==> config.mk <==
export PLATFORM = ihp-sg13g2
export DESIGN_NAME = codec_ctrl_responder
export DESIGN_NICKNAME = d
export VERILOG_FILES = /design/src/rtl/codec_ctrl_responder.sv
export SDC_FILE = /design/constraint.sdc
export NUM_CORES = 1
export LEC_CHECK = 0
export ABC_AREA = 1
export BUFFER_PORTS_ARGS = -buffer_cell sg13g2_buf_4
export CAP_MARGIN = 20
export CORE_MARGIN = 22
export CORE_UTILIZATION = 35
export DETAILED_ROUTE_END_ITERATION = 8
export SETUP_SLACK_MARGIN = 0.3
export SLEW_MARGIN = 10
export SYNTH_ARGS = -nofsm -noshare
export SYNTH_HDL_FRONTEND = slang
export SYNTH_SLANG_ARGS = --single-unit
export TNS_END_PERCENT = 1
==> constraint.sdc <==
create_clock -name clk -period 1.3 [get_ports clk]
set_input_delay 0.13 -clock clk [delete_from_list [all_inputs] [get_ports clk]]
set_output_delay 0.13 -clock clk [all_outputs]
set_load 0.02 [all_outputs]
==> src/rtl/codec_ctrl_responder.sv <==
// codec_ctrl_responder - 3-wire control-port responder with codec-compatible register file
// Shifts 16-bit {addr,data} words in MSB-first on spi_sck and commits them on spi_csb rise.
module codec_ctrl_responder #(
  parameter int SYNC_STAGES = 2,
  parameter bit LR_BOTH_EN  = 1'b1
) (
  input  logic       clk,
  input  logic       reset,
  input  logic       spi_sck,
  input  logic       spi_mosi,
  input  logic       spi_csb,
  input  logic [6:0] rd_addr,
  output logic [8:0] rd_data,
  output logic       wr_strobe,
  output logic [6:0] wr_addr,
  output logic [8:0] wr_data,
  output logic       frame_err,
  output logic       addr_err,
  output logic       active,
  output logic [7:0] pd_bits,
  output logic [1:0] iwl,
  output logic [1:0] format,
  output logic [3:0] sr
);

  function automatic logic [8:0] def_val(input int idx);
    case (idx)
      0, 1:    def_val = 9'h097;
      2, 3:    def_val = 9'h079;
      4:       def_val = 9'h00A;
      5:       def_val = 9'h008;
      6:       def_val = 9'h09F;
      7:       def_val = 9'h00A;
      default: def_val = 9'h000;
    endcase
  endfunction

  logic [SYNC_STAGES-1:0] sck_sync, mosi_sync, csb_sync;
  logic                   sck_d, csb_d;
  logic                   sck_rise, csb_rise, mosi_s;
  logic [15:0]            shreg, shreg_nx;
  logic [4:0]             bit_cnt, cnt_nx;
  logic [6:0]             w_addr;
  logic [8:0]             w_data;
  logic [8:0]             regs [0:9];

  assign mosi_s   = mosi_sync[SYNC_STAGES-1];
  assign sck_rise = sck_sync[SYNC_STAGES-1] & ~sck_d;
  assign csb_rise = csb_sync[SYNC_STAGES-1] & ~csb_d;

  // A shift coinciding with a commit is folded in before decoding.
  assign shreg_nx = sck_rise ? {shreg[14:0], mosi_s} : shreg;
  assign cnt_nx   = (sck_rise && bit_cnt != 5'd31) ? bit_cnt + 5'd1 : bit_cnt;
  assign w_addr   = shreg_nx[15:9];
  assign w_data   = shreg_nx[8:0];

  always_ff @(posedge clk) begin
    if (reset) begin
      sck_sync  <= '0;
      mosi_sync <= '0;
      csb_sync  <= '1;
      sck_d     <= 1'b0;
      csb_d     <= 1'b1;
    end else begin
      sck_sync  <= {sck_sync[SYNC_STAGES-2:0], spi_sck};
      mosi_sync <= {mosi_sync[SYNC_STAGES-2:0], spi_mosi};
      csb_sync  <= {csb_sync[SYNC_STAGES-2:0], spi_csb};
      sck_d     <= sck_sync[SYNC_STAGES-1];
      csb_d     <= csb_sync[SYNC_STAGES-1];
    end
  end

  always_ff @(posedge clk) begin
    if (reset) begin
      shreg     <= '0;
      bit_cnt   <= '0;
      wr_strobe <= 1'b0;
      frame_err <= 1'b0;
      addr_err  <= 1'b0;
      wr_addr   <= '0;
      wr_data   <= '0;
      for (int i = 0; i < 10; i++) regs[i] <= def_val(i);
    end else begin
      wr_strobe <= 1'b0;
      frame_err <= 1'b0;
      addr_err  <= 1'b0;
      if (csb_rise) begin
        shreg   <= '0;
        bit_cnt <= '0;
        if (cnt_nx >= 5'd16) begin
          wr_strobe <= 1'b1;
          wr_addr   <= w_addr;
          wr_data   <= w_data;
          if (w_addr == 7'h0F) begin
            for (int i = 0; i < 10; i++) regs[i] <= def_val(i);
          end else if (w_addr <= 7'h09) begin
            regs[w_addr[3:0]] <= w_data;
            // Left/right pairs R0/R1 and R2/R3 share a both-channels update bit.
            if (LR_BOTH_EN && w_data[8] && w_addr <= 7'h03) begin
              regs[{w_addr[3:1], 1'b0}] <= w_data;
              regs[{w_addr[3:1], 1'b1}] <= w_data;
            end
          end else begin
            addr_err <= 1'b1;
          end
        end else begin
          frame_err <= 1'b1;
        end
      end else begin
        shreg   <= shreg_nx;
        bit_cnt <= cnt_nx;
      end
    end
  end

  always_ff @(posedge clk) begin
    if (reset) begin
      active  <= 1'b0;
      pd_bits <= 8'h9F;
      iwl     <= 2'b10;
      format  <= 2'b10;
      sr      <= 4'h0;
    end else begin
      active  <= regs[9][0];
      pd_bits <= regs[6][7:0];
      iwl     <= regs[7][3:2];
      format  <= regs[7][1:0];
      sr      <= regs[8][5:2];
    end
  end

  always_comb begin
    rd_data = '0;
    if (rd_addr <= 7'h09) rd_data = regs[rd_addr[3:0]];
  end

endmodule

## Word level (Yosys, flattened, before mapping)

Memories as Yosys holds them, arrays and structs flattened. A register that Yosys moved wholly into a read port is not among the register bits.
Cells that the tools add are included.

- Memories kept: 1
- RAM bits: 90
- Bits in registers: 48
- Word-level logic and storage cells: 90
- Input bits: 12

Memories:

| name | depth | bits a word | read ports | clocked after memory_dff | write ports | line | source |
|---|---|---|---|---|---|---|---|
| regs | 10 | 9 | 5 | 4 | 10 | 45 | `logic [8:0] regs [0:9];` |

- Multiplexer cells: 45
- Reductions and logical operators: 9
- Equality and inequality tests: 2
- Magnitude comparators: 4
- $add $sub $neg: 1
- Bitwise operators: 16

Operator list:

| kind | number |
|---|---|
| 9-bit 2-to-1 mux | 14 |
| 9-bit OR reduction | 3 |
| 1-bit 2-to-1 mux | 26 |
| 16-bit 2-to-1 mux | 1 |
| 7-bit by 4-bit <= comparator with 1-bit output (second input constant) | 2 |
| 4-bit 2-to-1 mux | 3 |
| 1-bit OR | 10 |
| 7-bit by 4-bit == test with 1-bit output (second input constant) | 1 |
| 7-bit by 2-bit <= comparator with 1-bit output (second input constant) | 1 |
| 5-bit by 1-bit adder with 5-bit output (second input constant) | 1 |
| 5-bit greater-or-equal comparator (second input constant) | 1 |
| 5-bit 2-to-1 mux | 1 |
| 5-bit != test (second input constant) | 1 |
| 1-bit inverter | 4 |
| 2-bit OR reduction | 2 |
| 4-bit OR reduction | 1 |
| 1-bit bitwise AND | 2 |
| 1-bit logical AND | 2 |
| 2-bit AND reduction | 1 |

## Depth between registers and ports, before layout

Gate-level depths: netlist (run 1).

- Depth in word-level cells: 14
- Mapped depth: 16
- Depth with buffers taken out: 13

## Worst setup path after synthesis (run 1)

No wires, ideal clock.

- Path kind: reg-to-reg
- Start point: register sck_sync[1]
- End point: memory regs[6][5]
- Data required time: 1183 ps
- Data arrival time: 1222 ps
- Period minus slack after synthesis: 1339 ps
- Slack: -39 ps
- Buffers on the path: 3
- Stages on the path, launching flop included: 15
- Path through: dfrbpq_1 > nand2_2 > buf_4 > nand2_1 > nand2_1 > nor2_2 > nand2_2 > nor2_2 > and2_1 > buf_8 > nand3_1 > buf_4 > inv_4 > nand2_1 > nand2_1

RTL lines:

| item | line | source |
|---|---|---|
| start: declaration | 38 | `logic [SYNC_STAGES-1:0] sck_sync, mosi_sync, csb_sync;` |
| start signal: assignment | 65 | `sck_sync <= {sck_sync[SYNC_STAGES-2:0], spi_sck};` |
| end: declaration | 45 |  |

## Final worst setup path (run 1)

- Start point: register sck_d
- End point: register wr_addr[6]

- Cells in the longest elaborated chain, start to end: 6
- Elaborated cells on any way between the ends: 7
- Classes of those cells: order compare (1); mux (2); bitwise (2); reduce/logical (2)

Ends and longest elaborated chain:

| item | line | source |
|---|---|---|
| start: declaration | 39 | `logic sck_d, csb_d;` |
| start signal: assignment | 68 | `sck_d <= sck_sync[SYNC_STAGES-1];` |
| 1-bit inverter * | 48 | `assign sck_rise = sck_sync[SYNC_STAGES-1] & ~sck_d;` |
| 1-bit bitwise AND * | 48 |  |
| 1-bit logical AND | 53 | `assign cnt_nx = (sck_rise && bit_cnt != 5'd31) ? bit_cnt + 5'd1 : bit_cnt;` |
| 5-bit 2-to-1 mux | 53 |  |
| 5-bit greater-or-equal comparator | 90 | `if (cnt_nx >= 5'd16) begin` |
| 2-bit AND reduction (no source line) | - |  |
| end signal: assignment | 92 | `wr_addr <= w_addr;` |
| end: declaration | 15 | `output logic [6:0] wr_addr,` |

Mark *: on every way between the ends. The rest lies on a longest branch, timed or not.
A chain may end at the register's enable or synchronous reset.

==> results by group, run 1 <==
Setup path
  • Worst-path fanout max: 7
  • Slowest stage delay, CP: 0.19 ns
  • Most frequent CP cell: buf_1
  • Critical path data arrival time: 1.81 ns
  • Critical path class: reg2reg
  • CP max-delay cell: dfrbpq_2
  • Crit. End Element: register
  • Critical Path Source: sck_d$_SDFF_PP0_
  • Cells along the critical path: inv_4, nand2_2, buf_2, o21ai_1, inv_1, buf_1, buf_1, buf_1, buf_1, buf_1, buf_1, buf_1, buf_1, buf_1, buf_1, buf_1, buf_2, a21oi_2
  • Required time worst endpoint: 1.55 ns
  • Buf+Inv Stages, Crit Path: 15
  • RR Startpoint: sck_d$_SDFF_PP0_
  • CP top delay family: buffers and inverters
  • Startpoint types: register

CTS
  • # H-tree levels: 5
  • CTS tree: built
  • CTS Sinks: 155
  • Clk slew on worst S/H paths: 0.03 ns
  • Clk buf depth: 3
  • CTS buffer count: 49
  • Clock Latency Late Sink: 0.37 ns
  • Root Driver: buf_8

Outcome
  • Failing checks: max-fanout violations, negative setup slack
  • Status: finished with violations

Yosys
  • Primary FF master, synth: dfrbpq_1
  • Most numerous cell in the Yosys netlist: nand2_1
  • Post-Syn Area: 13790 um^2
  • Yosys reg bits: 155
  • Post-synthesis instance total: 904
  • Register area share after synthesis: 55.07%
  • Synth warn: 3
  • Yosys cell types: 24
  • Syn avg cell area: 15.25 um^2
  • Yosys top cell by area: dfrbpq_1
  • Yosys top cell area share: 55.07%
  • Top cells by area, synth: dfrbpq_1, nand2_1, nand3_1
  • Post-synth top cells: nand2_1, dfrbpq_1, nand3_1

Timing
  • Final-report hold violation count: 0
  • RSZ-0062 raised after global routing: true
  • Worst Tran Pin Value: 0.3165 ns
  • Final count of negative-setup-slack endpoints: 115
  • Max-fanout violation count: 1
  • Post-route worst setup slack: -0.2611 ns
  • Setup tns final: -16.65 ns
  • Max Clock Freq: 640.6 MHz
  • Final period utilization: 120.1%
  • Tmin final: 1.561 ns
  • Worst rel slew slack: 87.38%
  • Slew Viols, Final: 0
  • Layout Skew: 0.005324 ns

Layout
  • Layout Cells excl Fill: 1317
  • Share of layout cells above drive strength 1: 22.93%
  • Area delta synth->final: 40.52%
  • Fin area: 19370 um^2
  • Final core occ: 49.72%
  • NumNets Final: 1325
  • N_diodes: 0

Die
  • Num rows: 52
  • Initial core utilization: 35.38%
  • Die width: 242.5 um
  • Die height: 242.5 um
  • Core ar.: 38970 um^2
  • Die ar.: 58790 um^2
  • I/O Pins: 57
  • Tapcell Cnt: 0

Drt
  • Initial drt markers: 379
  • DRC Markers: 0
  • Antenna Nets Post-Route: 0
  • Drt wl/cell: 23.26 um
  • Vias: 6964
  • Pre-antenna DRT Iters: 4
  • Routed WL: 30640 um
  • DR vias/cell: 5.288

Power and ir drop
  • Leakage: 1357 nW
  • Final Power: 12.31 mW
  • Maximum VDD drop: 19300 uV
  • Pwr Density: 635.3 nW/um^2

Global routing
  • Overall Global Routing Usage: 7.028%
  • GRT overflow: 0
  • Initial antenna violation count: 0
  • Largest net degree at the start of global routing: 17
  • Vias in the first global route: 6974
  • First-pass GRT wire length: 47240 um

Placement
  • Post-DP HPWL: 23430 um
  • Routability cong.: 0.4947
  • IO Port Bufs: 56
  • # placed instances: 1240
  • Placed instance area: 17110 um^2

Worst hold path
  • Min-Delay Path Class: in2reg
  • Hold wc startpoint: reset

Job
  • Max-Cap Viols: 0
-- through the flow --
step,hold WS (ns),setup slack (ns)
3_3_place_gp,0.2495,-0.2242
5_1_grt,0.1042,-0.3454
6_report,0.08393,-0.2611
4_1_cts,0.07428,-0.1693
3_5_place_dp,0.2497,-0.2370
2_1_floorplan,0.2201,-0.008804
-- where the power goes --
part	switching, mW	internal, mW
Clock	1.66	3.67
Combinational	0.355	0.225
Sequential	0.0171	6.38
Total	2.03	10.3
-- worst reg2reg max path, stage delays in order (launching register included) --
cell and delay, ns:
dfrbpq_2 0.19, inv_4 0.03, nand2_2 0.09, buf_2 0.10
o21ai_1 0.10, inv_1 0.08, buf_1 0.08, buf_1 0.06
buf_1 0.06, buf_1 0.06, buf_1 0.06, buf_1 0.06
buf_1 0.06, buf_1 0.06, buf_1 0.06, buf_1 0.06
buf_1 0.06, buf_2 0.09, a21oi_2 0.06
-- cells in the final DEF (no fill, tap or decap), types with 41 or more instances in the layout --
cell type and instances:
nand2_1 181, tiehi 155, dfrbpq_1 153, nand3_1 100, buf_1 92, buf_4 88, inv_1 75, o21ai_1 64
buf_8 63, a21oi_1 53, buf_2 51, nor2b_1 50, nand2_2 41
-- state kept, by name, indices dropped and copies added, names as in the netlist, 4 cells and up --
signal   count
wr_data      9
pd_bits      8
shreg       16
wr_addr      7
regs        90
bit_cnt      5
sr           4
-- timing repair --
item,CTS,global route
gates resized for setup,62,52
pin swaps,36,16
endpoints found under the hold margin,3,0
hold buffers,3,0
setup endpoints to repair,130,134
setup buffers,15,4
-- per-layer routing --
metal   GRT usage, %  vias up  wire length (um)
Metal5             0        -                17
Metal4       0.05985        2               962
Metal3         10.96      159             13220
Metal2         17.86     3087             16440
Metal1             -     3716                 -
-- worst paths after layout --
| path | endpoint | depth (start not counted) | slack (ns) |
|---|---|---|---|
| hold / removal | frame_err$_SDFF_PP0_ | 5 | 0.08 |
| setup reg to reg | wr_addr[6]$_SDFFE_PP0P_ | 18 | -0.26 |
| setup / recovery | wr_addr[6]$_SDFFE_PP0P_ | 18 | -0.26 |
| hold reg to reg | mosi_sync[1]$_SDFF_PP0_ | 1 | 0.25 |
-- layout make-up --
type / instances / area (um^2)
Fill cell: 2269 / 19590
Sequential cell: 155 / 7597
Multi-Input combinational cell: 603 / 5309
Timing Repair Buffer: 266 / 3293
Clock buffer: 50 / 1511
Tie cell: 155 / 1125
Inverter: 83 / 511.7
Clock inverter: 5 / 27.22
-- logic make-up after synthesis --
| logic type | after synthesis | share of synthesized area (%) |
|---|---|---|
| and+or+nand+nor | 477 | 28.74 |
| DFF | 155 | 55.07 |
| AOI/OAI and AO/OA | 126 | 8.330 |
| other | 1 | 0.05264 |
| buffers and inverters | 145 | 7.804 |
Power figures use the tool's default switching activity.
==> run 2: changes to the inputs <==
--- a/config.mk
+++ b/config.mk
@@ -6,11 +6,12 @@
 export NUM_CORES = 1
 export LEC_CHECK = 0
 export ABC_AREA = 1
-export BUFFER_PORTS_ARGS = -buffer_cell sg13g2_buf_4
 export CAP_MARGIN = 20
 export CORE_MARGIN = 22
 export CORE_UTILIZATION = 35
+export CTS_BUF_LIST = sg13g2_buf_4 sg13g2_buf_8
 export DETAILED_ROUTE_END_ITERATION = 8
+export DONT_BUFFER_PORTS = 1
 export SETUP_SLACK_MARGIN = 0.3
 export SLEW_MARGIN = 10
 export SYNTH_ARGS = -nofsm -noshare
==> run 2 against run 1 <==
  * The flow still finishes with violations (max-fanout violations, negative setup slack)
  * Routed wire length decreased by 3.9%
  * Flip-flop and latch count unchanged
  * First-iteration DRC count is 32% lower
  * Clock skew increased by 0.0055 ns
  * Combinational power decreased by 18%
  * Final cell count is 5.8% lower
  * Via count fell by 3.8%
  * Critical path type unchanged
  * Largest power group unchanged
  * Highest routed layer unchanged
==> results by group, run 2 (same netlist as run 1, synthesis figures left out) <==
Die
  • I/O Pins: 57 (unchanged)
  • Num rows: 52 (unchanged)
  • Core ar.: 38970 um^2 (unchanged)
  • Die ar.: 58790 um^2 (unchanged)
  • Die height: 242.5 um (unchanged)
  • Tapcell Cnt: 0 (unchanged)
  • Die width: 242.5 um (unchanged)
  • Initial core utilization: 35.38% (unchanged)

Timing
  • Max Clock Freq: 679.2 MHz (+6.0%)
  • RSZ-0062 raised after global routing: true
  • Final count of negative-setup-slack endpoints: 102 (-11%)
  • Layout Skew: 0.01082 ns (+0.005493 ns)
  • Worst Tran Pin Value: 0.3576 ns (+0.04114 ns)
  • Setup tns final: -11.67 ns (+4.983 ns)
  • Tmin final: 1.472 ns (-0.08875 ns)
  • Slew Viols, Final: 0 (unchanged)
  • Final period utilization: 113.3% (-6.8 points)
  • Worst rel slew slack: 85.74% (-1.6 points)
  • Post-route worst setup slack: -0.1724 ns (+0.08875 ns)
  • Final-report hold violation count: 0 (unchanged)
  • Max-fanout violation count: 1 (unchanged)

Power and ir drop
  • Pwr Density: 621.1 nW/um^2 (-2.2%)
  • Leakage: 1416 nW (+4.3%)
  • Maximum VDD drop: 12690 uV (-34%)
  • Final Power: 11.12 mW (-9.6%)

Setup path
  • Crit. End Element: register
  • Critical path data arrival time: 1.67 ns (-0.14 ns)
  • Required time worst endpoint: 1.49 ns (-0.06 ns)
  • Critical path class: reg2reg
  • Worst-path fanout max: 8 (+1)
  • Startpoint types: register

Drt
  • Initial drt markers: 258 (-32%)
  • DR vias/cell: 5.396 (+2.0%)
  • Vias: 6696 (-3.8%)
  • DRC Markers: 0 (unchanged)
  • Drt wl/cell: 23.72 um (+2.0%)
  • Routed WL: 29440 um (-3.9%)
  • Pre-antenna DRT Iters: 5 (+1)
  • Antenna Nets Post-Route: 0 (unchanged)

Global routing
  • Initial antenna violation count: 0 (unchanged)
  • Metal3 global-route usage: 10.97% (+0.012 points)
  • GRT overflow: 0 (unchanged)
  • Overall Global Routing Usage: 6.747% (-0.28 points)
  • Metal2 global-route usage: 16.62% (-1.2 points)
  • Vias in the first global route: 6722 (-3.6%)
  • Metal4 Track Usage GR: 0% (-0.060 points)
  • Largest net degree at the start of global routing: 33 (+16)
  • First-pass GRT wire length: 45350 um (-4.0%)
  • Grt peak-use layer: Metal2

Layout
  • Largest register by flop count: regs
  • Area delta synth->final: 29.87%
  • Largest regs: regs x90, shreg x16, wr_data x9
  • Max reg flops: 90 (unchanged)
  • Share of layout cells above drive strength 1: 18.53% (-4.4 points)
  • Commonest cells after routing, fill and taps aside: nand2_1, tiehi, dfrbpq_1
  • Most common cell after layout, fill and taps aside: nand2_1
  • Fillcell total: 2343 (+3.3%)
  • N_diodes: 0 (unchanged)
  • NumNets Final: 1249 (-5.7%)

Placement
  • Post-DP HPWL: 22340 um (-4.6%)
  • IO Port Bufs: 0 (-100%)
  • Routability cong.: 0.4937 (-0.20%)

CTS
  • Clock Latency Late Sink: 0.31 ns (-0.06 ns)
  • Clk slew on worst S/H paths: 0.03 ns (about the same)
  • # H-tree levels: 5 (unchanged)
  • Root Driver: buf_8
  • CTS Sinks: 155 (unchanged)
  • CTS tree: built
  • CTS buffer count: 49 (unchanged)
  • Clk buf depth: 3 (unchanged)

Job
  • Max-Cap Viols: 0 (unchanged)

Outcome
  • Failing checks: max-fanout violations, negative setup slack
  • Status: finished with violations

Worst hold path
  • Min-Delay Path Class: in2reg
## run 2: cell count changes in the layout (fill, tap and decap cells not counted), moves of 4 or more
cell     change
buf_4       -61
buf_16      -18
buf_1       -17
buf_8       +16
a21oi_1      +7
a21oi_2      -7
nand2_1      +6
nand2_2      -6
nor2b_1      -5
nor2b_2      +5
nor2_1       +4
nor2_2       -4
## run 2: final timing paths
kind                                             start  slack, ns                endpoint  cells after the start
worst min register to register  sck_sync[0]$_SDFF_PP0_       0.25  sck_sync[1]$_SDFF_PP0_                      1
worst min-delay path                             reset       0.05    frame_err$_SDFF_PP0_                      4
worst max register to register        sck_d$_SDFF_PP0_      -0.17    regs[6][4]$_DFFE_PP_                     13
worst max-delay path                  sck_d$_SDFF_PP0_      -0.17    regs[6][4]$_DFFE_PP_                     13
## run 2: metal layers
layer | vias to the layer above | wire, um | share of wire (%)
Metal1 | 3569 | - | -
Metal2 | 2987 | 15430 | 52
Metal3 | 136 | 13140 | 45
Metal5 | - | 51 | 0.17
Metal4 | 4 | 813 | 2.8
## run 2: layout make-up
cell class              count  area [um^2]  area share [%]
clock buffers              49         1156           6.455
clock inverters             6        32.66          0.1824
inverters                  83        513.5           2.868
multi-input cells         603         5245           29.29
flip-flops and latches    155         7599           42.44
tie cells                 155         1125           6.282
repair buffers            190         2235           12.48
## run 2: report_power, final
part	switching (mW)	total, mW	internal [mW]
sequential	0.0269	6.41	6.39
clock	1.47	4.24	2.77
combinational	0.305	0.473	0.167
## run 2: timing repair
item / in CTS / in global routing
setup buffers: 5 / 9
hold buffers: 4 / 0
hold endpoints to repair: 15 / 0
gates resized for setup: 56 / 63
gates cloned: 0 / 0
pin swaps: 25 / 32
endpoints found under the setup margin: 127 / 136
## run 2: per-stage QoR
step	instance area, um^2	worst slack (ns)	util, %	instances	hold slack (ns)
finish	17910	-0.1724	45.95	1241	0.05107
detailed placement	15950	-0.2226	40.94	1166	0.1955
global route	17910	-0.2813	45.95	1241	0.03780
global placement	15950	-0.1999	40.94	1166	0.1948
CTS	17480	-0.1845	44.85	1230	0.03759
floorplan	14930	-0.008804	-	1058	0.2201
## run 2: worst max-delay path, cell delays in order (launching register included)
cell      delay, ns
dfrbpq_2       0.19
inv_4          0.03
nand2_2        0.11
buf_8          0.11
nor2_2         0.07
nand2_2        0.07
a21oi_2        0.13
and2_2         0.16
buf_2          0.08
nand3_1        0.11
buf_4          0.13
nand2_2        0.06
nand2_1        0.08
nand2_1        0.04
==> run 3: changes to the inputs <==
--- a/config.mk
+++ b/config.mk
@@ -8,10 +8,11 @@
 export ABC_AREA = 1
 export CAP_MARGIN = 20
 export CORE_MARGIN = 22
-export CORE_UTILIZATION = 35
+export CORE_UTILIZATION = 40
 export CTS_BUF_LIST = sg13g2_buf_4 sg13g2_buf_8
 export DETAILED_ROUTE_END_ITERATION = 8
 export DONT_BUFFER_PORTS = 1
+export PLACE_DENSITY_LB_ADDON = 0.08
 export SETUP_SLACK_MARGIN = 0.3
 export SLEW_MARGIN = 10
 export SYNTH_ARGS = -nofsm -noshare
==> run 3 against run 2 <==
  * The run still ends with max-fanout violations, negative setup slack unresolved
  * Clock skew shrank 0.0016 ns
  * Final cell count increased by 2.2%
  * First-iteration DRC count increased by 4.3%
  * Combinational power increased by 2%
  * Core utilization increased by 7.7 points
  * Cell area rose by 0.73%
  * Count of clock-buffer cells in the layout unchanged
  * Global-route usage rose by 1.2 points
  * Fmax fell by 7.6%
  * Clock power is essentially flat
==> results by group, run 3 (same netlist as run 1, synthesis figures left out) <==
Outcome
  • Status: finished with violations
  • Failing checks: max-fanout violations, negative setup slack

CTS
  • CTS Sinks: 155 (unchanged)
  • Clk slew on worst S/H paths: 0.03 ns (about the same)
  • # H-tree levels: 5 (unchanged)
  • CTS buffer count: 49 (unchanged)
  • Clk buf depth: 3 (unchanged)
  • Clock Latency Late Sink: 0.31 ns (about the same)
  • Root Driver: buf_8
  • CTS tree: built

Timing
  • RSZ-0062 raised after global routing: true
  • Final period utilization: 122.6% (+9.4 points)
  • Max Clock Freq: 627.4 MHz (-7.6%)
  • Worst Tran Pin Value: 0.5271 ns (+0.1695 ns)
  • Post-route worst setup slack: -0.2940 ns (-0.1216 ns)
  • Final-report hold violation count: 0 (unchanged)
  • Slew Viols, Final: 0 (unchanged)
  • Tmin final: 1.594 ns (+0.1216 ns)
  • Layout Skew: 0.009177 ns (-0.001641 ns)
  • Max-fanout violation count: 1 (unchanged)
  • Worst rel slew slack: 78.98% (-6.8 points)
  • Final count of negative-setup-slack endpoints: 109 (+6.9%)

Die
  • Num rows: 48 (-7.7%)
  • Die width: 229.7 um (-5.3%)
  • Die height: 229.7 um (-5.3%)
  • Die ar.: 52740 um^2 (-10%)
  • I/O Pins: 57 (unchanged)
  • Tapcell Cnt: 0 (unchanged)
  • Initial core utilization: 41.01% (+5.6 points)
  • Core ar.: 33620 um^2 (-14%)

Layout
  • Largest register by flop count: regs
  • Commonest cells after routing, fill and taps aside: nand2_1, tiehi, dfrbpq_1
  • Largest regs: regs x90, shreg x16, wr_data x9
  • Final core occ: 53.65% (+7.7 points)
  • Reg area: 7597 um^2 (about the same)
  • NumNets Final: 1277 (+2.2%)
  • N_diodes: 0 (unchanged)
  • Area delta synth->final: 30.82%
  • Area occupied by multi-input gates: 5204 um^2 (-0.80%)
  • Max reg flops: 90 (unchanged)
  • Share of layout cells above drive strength 1: 16.88% (-1.7 points)
  • Fillcell total: 1956 (-17%)
  • Most common cell after layout, fill and taps aside: nand2_1

Worst hold path
  • Min-Delay Path Class: in2reg
  • Hold wc startpoint: reset
  • Worst Hold Path EP: frame_err$_SDFF_PP0_
  • Hold depth: 4 (unchanged)

Setup path
  • Reg2reg end: wr_addr[5]$_SDFFE_PP0P_
  • Worst-path fanout max: 5 (-3)
  • CP max-delay cell: dfrbpq_2
  • R2r worst-path depth: 20 (+7)
  • R2R setup slack: -0.29 ns (-0.12 ns)
  • Crit. End Element: register
  • Critical path class: reg2reg
  • Critical path data arrival time: 1.78 ns (+0.11 ns)
  • Buf+Inv Stages, Crit Path: 16 (+12)
  • Cells along the critical path: inv_4, nand2_2, buf_2, nand2_2, nand2_2, buf_1, buf_1, buf_2, buf_2, buf_2, buf_2, buf_2, buf_2, buf_1, buf_1, buf_1, buf_1, buf_1, inv_2, a21oi_2
  • Startpoint types: register
  • Required time worst endpoint: 1.49 ns (about the same)
  • CP top delay family: buffers and inverters
  • RR Startpoint: sck_d$_SDFF_PP0_
  • Slowest stage delay, CP: 0.19 ns (about the same)

Drt
  • Initial drt markers: 269 (+4.3%)
  • Drt wl/cell: 23.84 um (+0.51%)
  • Vias: 6621 (-1.1%)
  • Antenna Nets Post-Route: 0 (unchanged)
  • DR vias/cell: 5.222 (-3.2%)
  • DRC Markers: 0 (unchanged)
  • Routed WL: 30230 um (+2.7%)
  • Pre-antenna DRT Iters: 4 (-1)

Placement
  • Setup WS pre-CTS: -0.2137 ns (+0.008901 ns)
  • IO Port Bufs: 0 (unchanged)
  • Routability cong.: 0.5027 (+1.8%)
  • Post-DP HPWL: 22690 um (+1.5%)

Global routing
  • Vias in the first global route: 6840 (+1.8%)
  • Overall Global Routing Usage: 7.931% (+1.2 points)
  • Initial antenna violation count: 0 (unchanged)
  • Largest net degree at the start of global routing: 33 (unchanged)
  • First-pass GRT wire length: 46230 um (+1.9%)
  • GRT overflow: 0 (unchanged)

Power and ir drop
  • Leakage: 1072 nW (-24%)
  • Pwr Density: 617.8 nW/um^2 (-0.53%)
  • Maximum VDD drop: 9803 uV (-23%)

Job
  • Max-Cap Viols: 0 (unchanged)
run 3: changes by cell type in the layout (fill, tap and decap cells not counted), sizes merged:
cell,previous run,this run
buf,235,263
inv,89,88
run 3: per-stage QoR:
stage	hold WS, ns	std cells	cell area (um^2)	total power, mW	TNS, ns
2_1_floorplan	0.2201	1058	14930	6.725	-0.05823
3_3_place_gp	0.1920	1178	16280	6.908	-12.76
3_5_place_dp	0.1936	1178	16280	6.910	-14.71
4_1_cts	0.05067	1257	17820	11.19	-15.04
5_1_grt	0.06926	1268	18040	11.51	-36.73
6_report	0.06803	1268	18040	11.14	-21.96
run 3: what timing repair did:
action                                 CTS  global route
hold buffers                             4             0
gates resized for setup                 31            36
setup endpoints to repair              135           137
setup buffers                           21             9
endpoints found under the hold margin   15             0
pin swaps                               22            17
run 3: layer usage:
| layer | routed length [um] | GRT usage (%) | vias to the layer above |
|---|---|---|---|
| Metal5 | 0 | 0 | - |
| Metal4 | 748 | 0.05071 | 0 |
| Metal3 | 14080 | 13.10 | 83 |
| Metal2 | 15400 | 19.23 | 2897 |
| Metal1 | - | - | 3641 |
run 3: area by class of cell:
type                            count  area share [%]
Sequential cell                   155           42.12
Inverter                           83           2.766
Clock buffer                       49           6.408
Timing Repair Buffer              218           13.47
Clock inverter                      5          0.1509
Multi-Input combinational cell    603           28.85
Tie cell                          155           6.237
run 3: power by group:
group,internal (mW),switching (mW)
sequential,6.38,0.0246
clock,2.77,1.48
combinational,0.176,0.308
total,9.33,1.82
run 3: worst min-delay path, delay by kind of cell:
family                 cells  cell delay (ns)
buffers and inverters      2             0.12
and+or+nand+nor            2             0.09
run 3: how the worst max path moves through the flow:
stage	startpoint	end	depth (start not counted)
floorplan	sck_sync[1]$_SDFF_PP0_	regs[6][5]$_DFFE_PP_	14
global placement	sck_d$_SDFF_PP0_	regs[4][0]$_DFFE_PP_	8
detailed placement	sck_sync[1]$_SDFF_PP0_	regs[3][0]$_DFFE_PP_	14
CTS	sck_d$_SDFF_PP0_	regs[3][0]$_DFFE_PP_	15
global route	sck_d$_SDFF_PP0_	regs[3][0]$_DFFE_PP_	15
finish	sck_d$_SDFF_PP0_	wr_addr[5]$_SDFFE_PP0P_	20
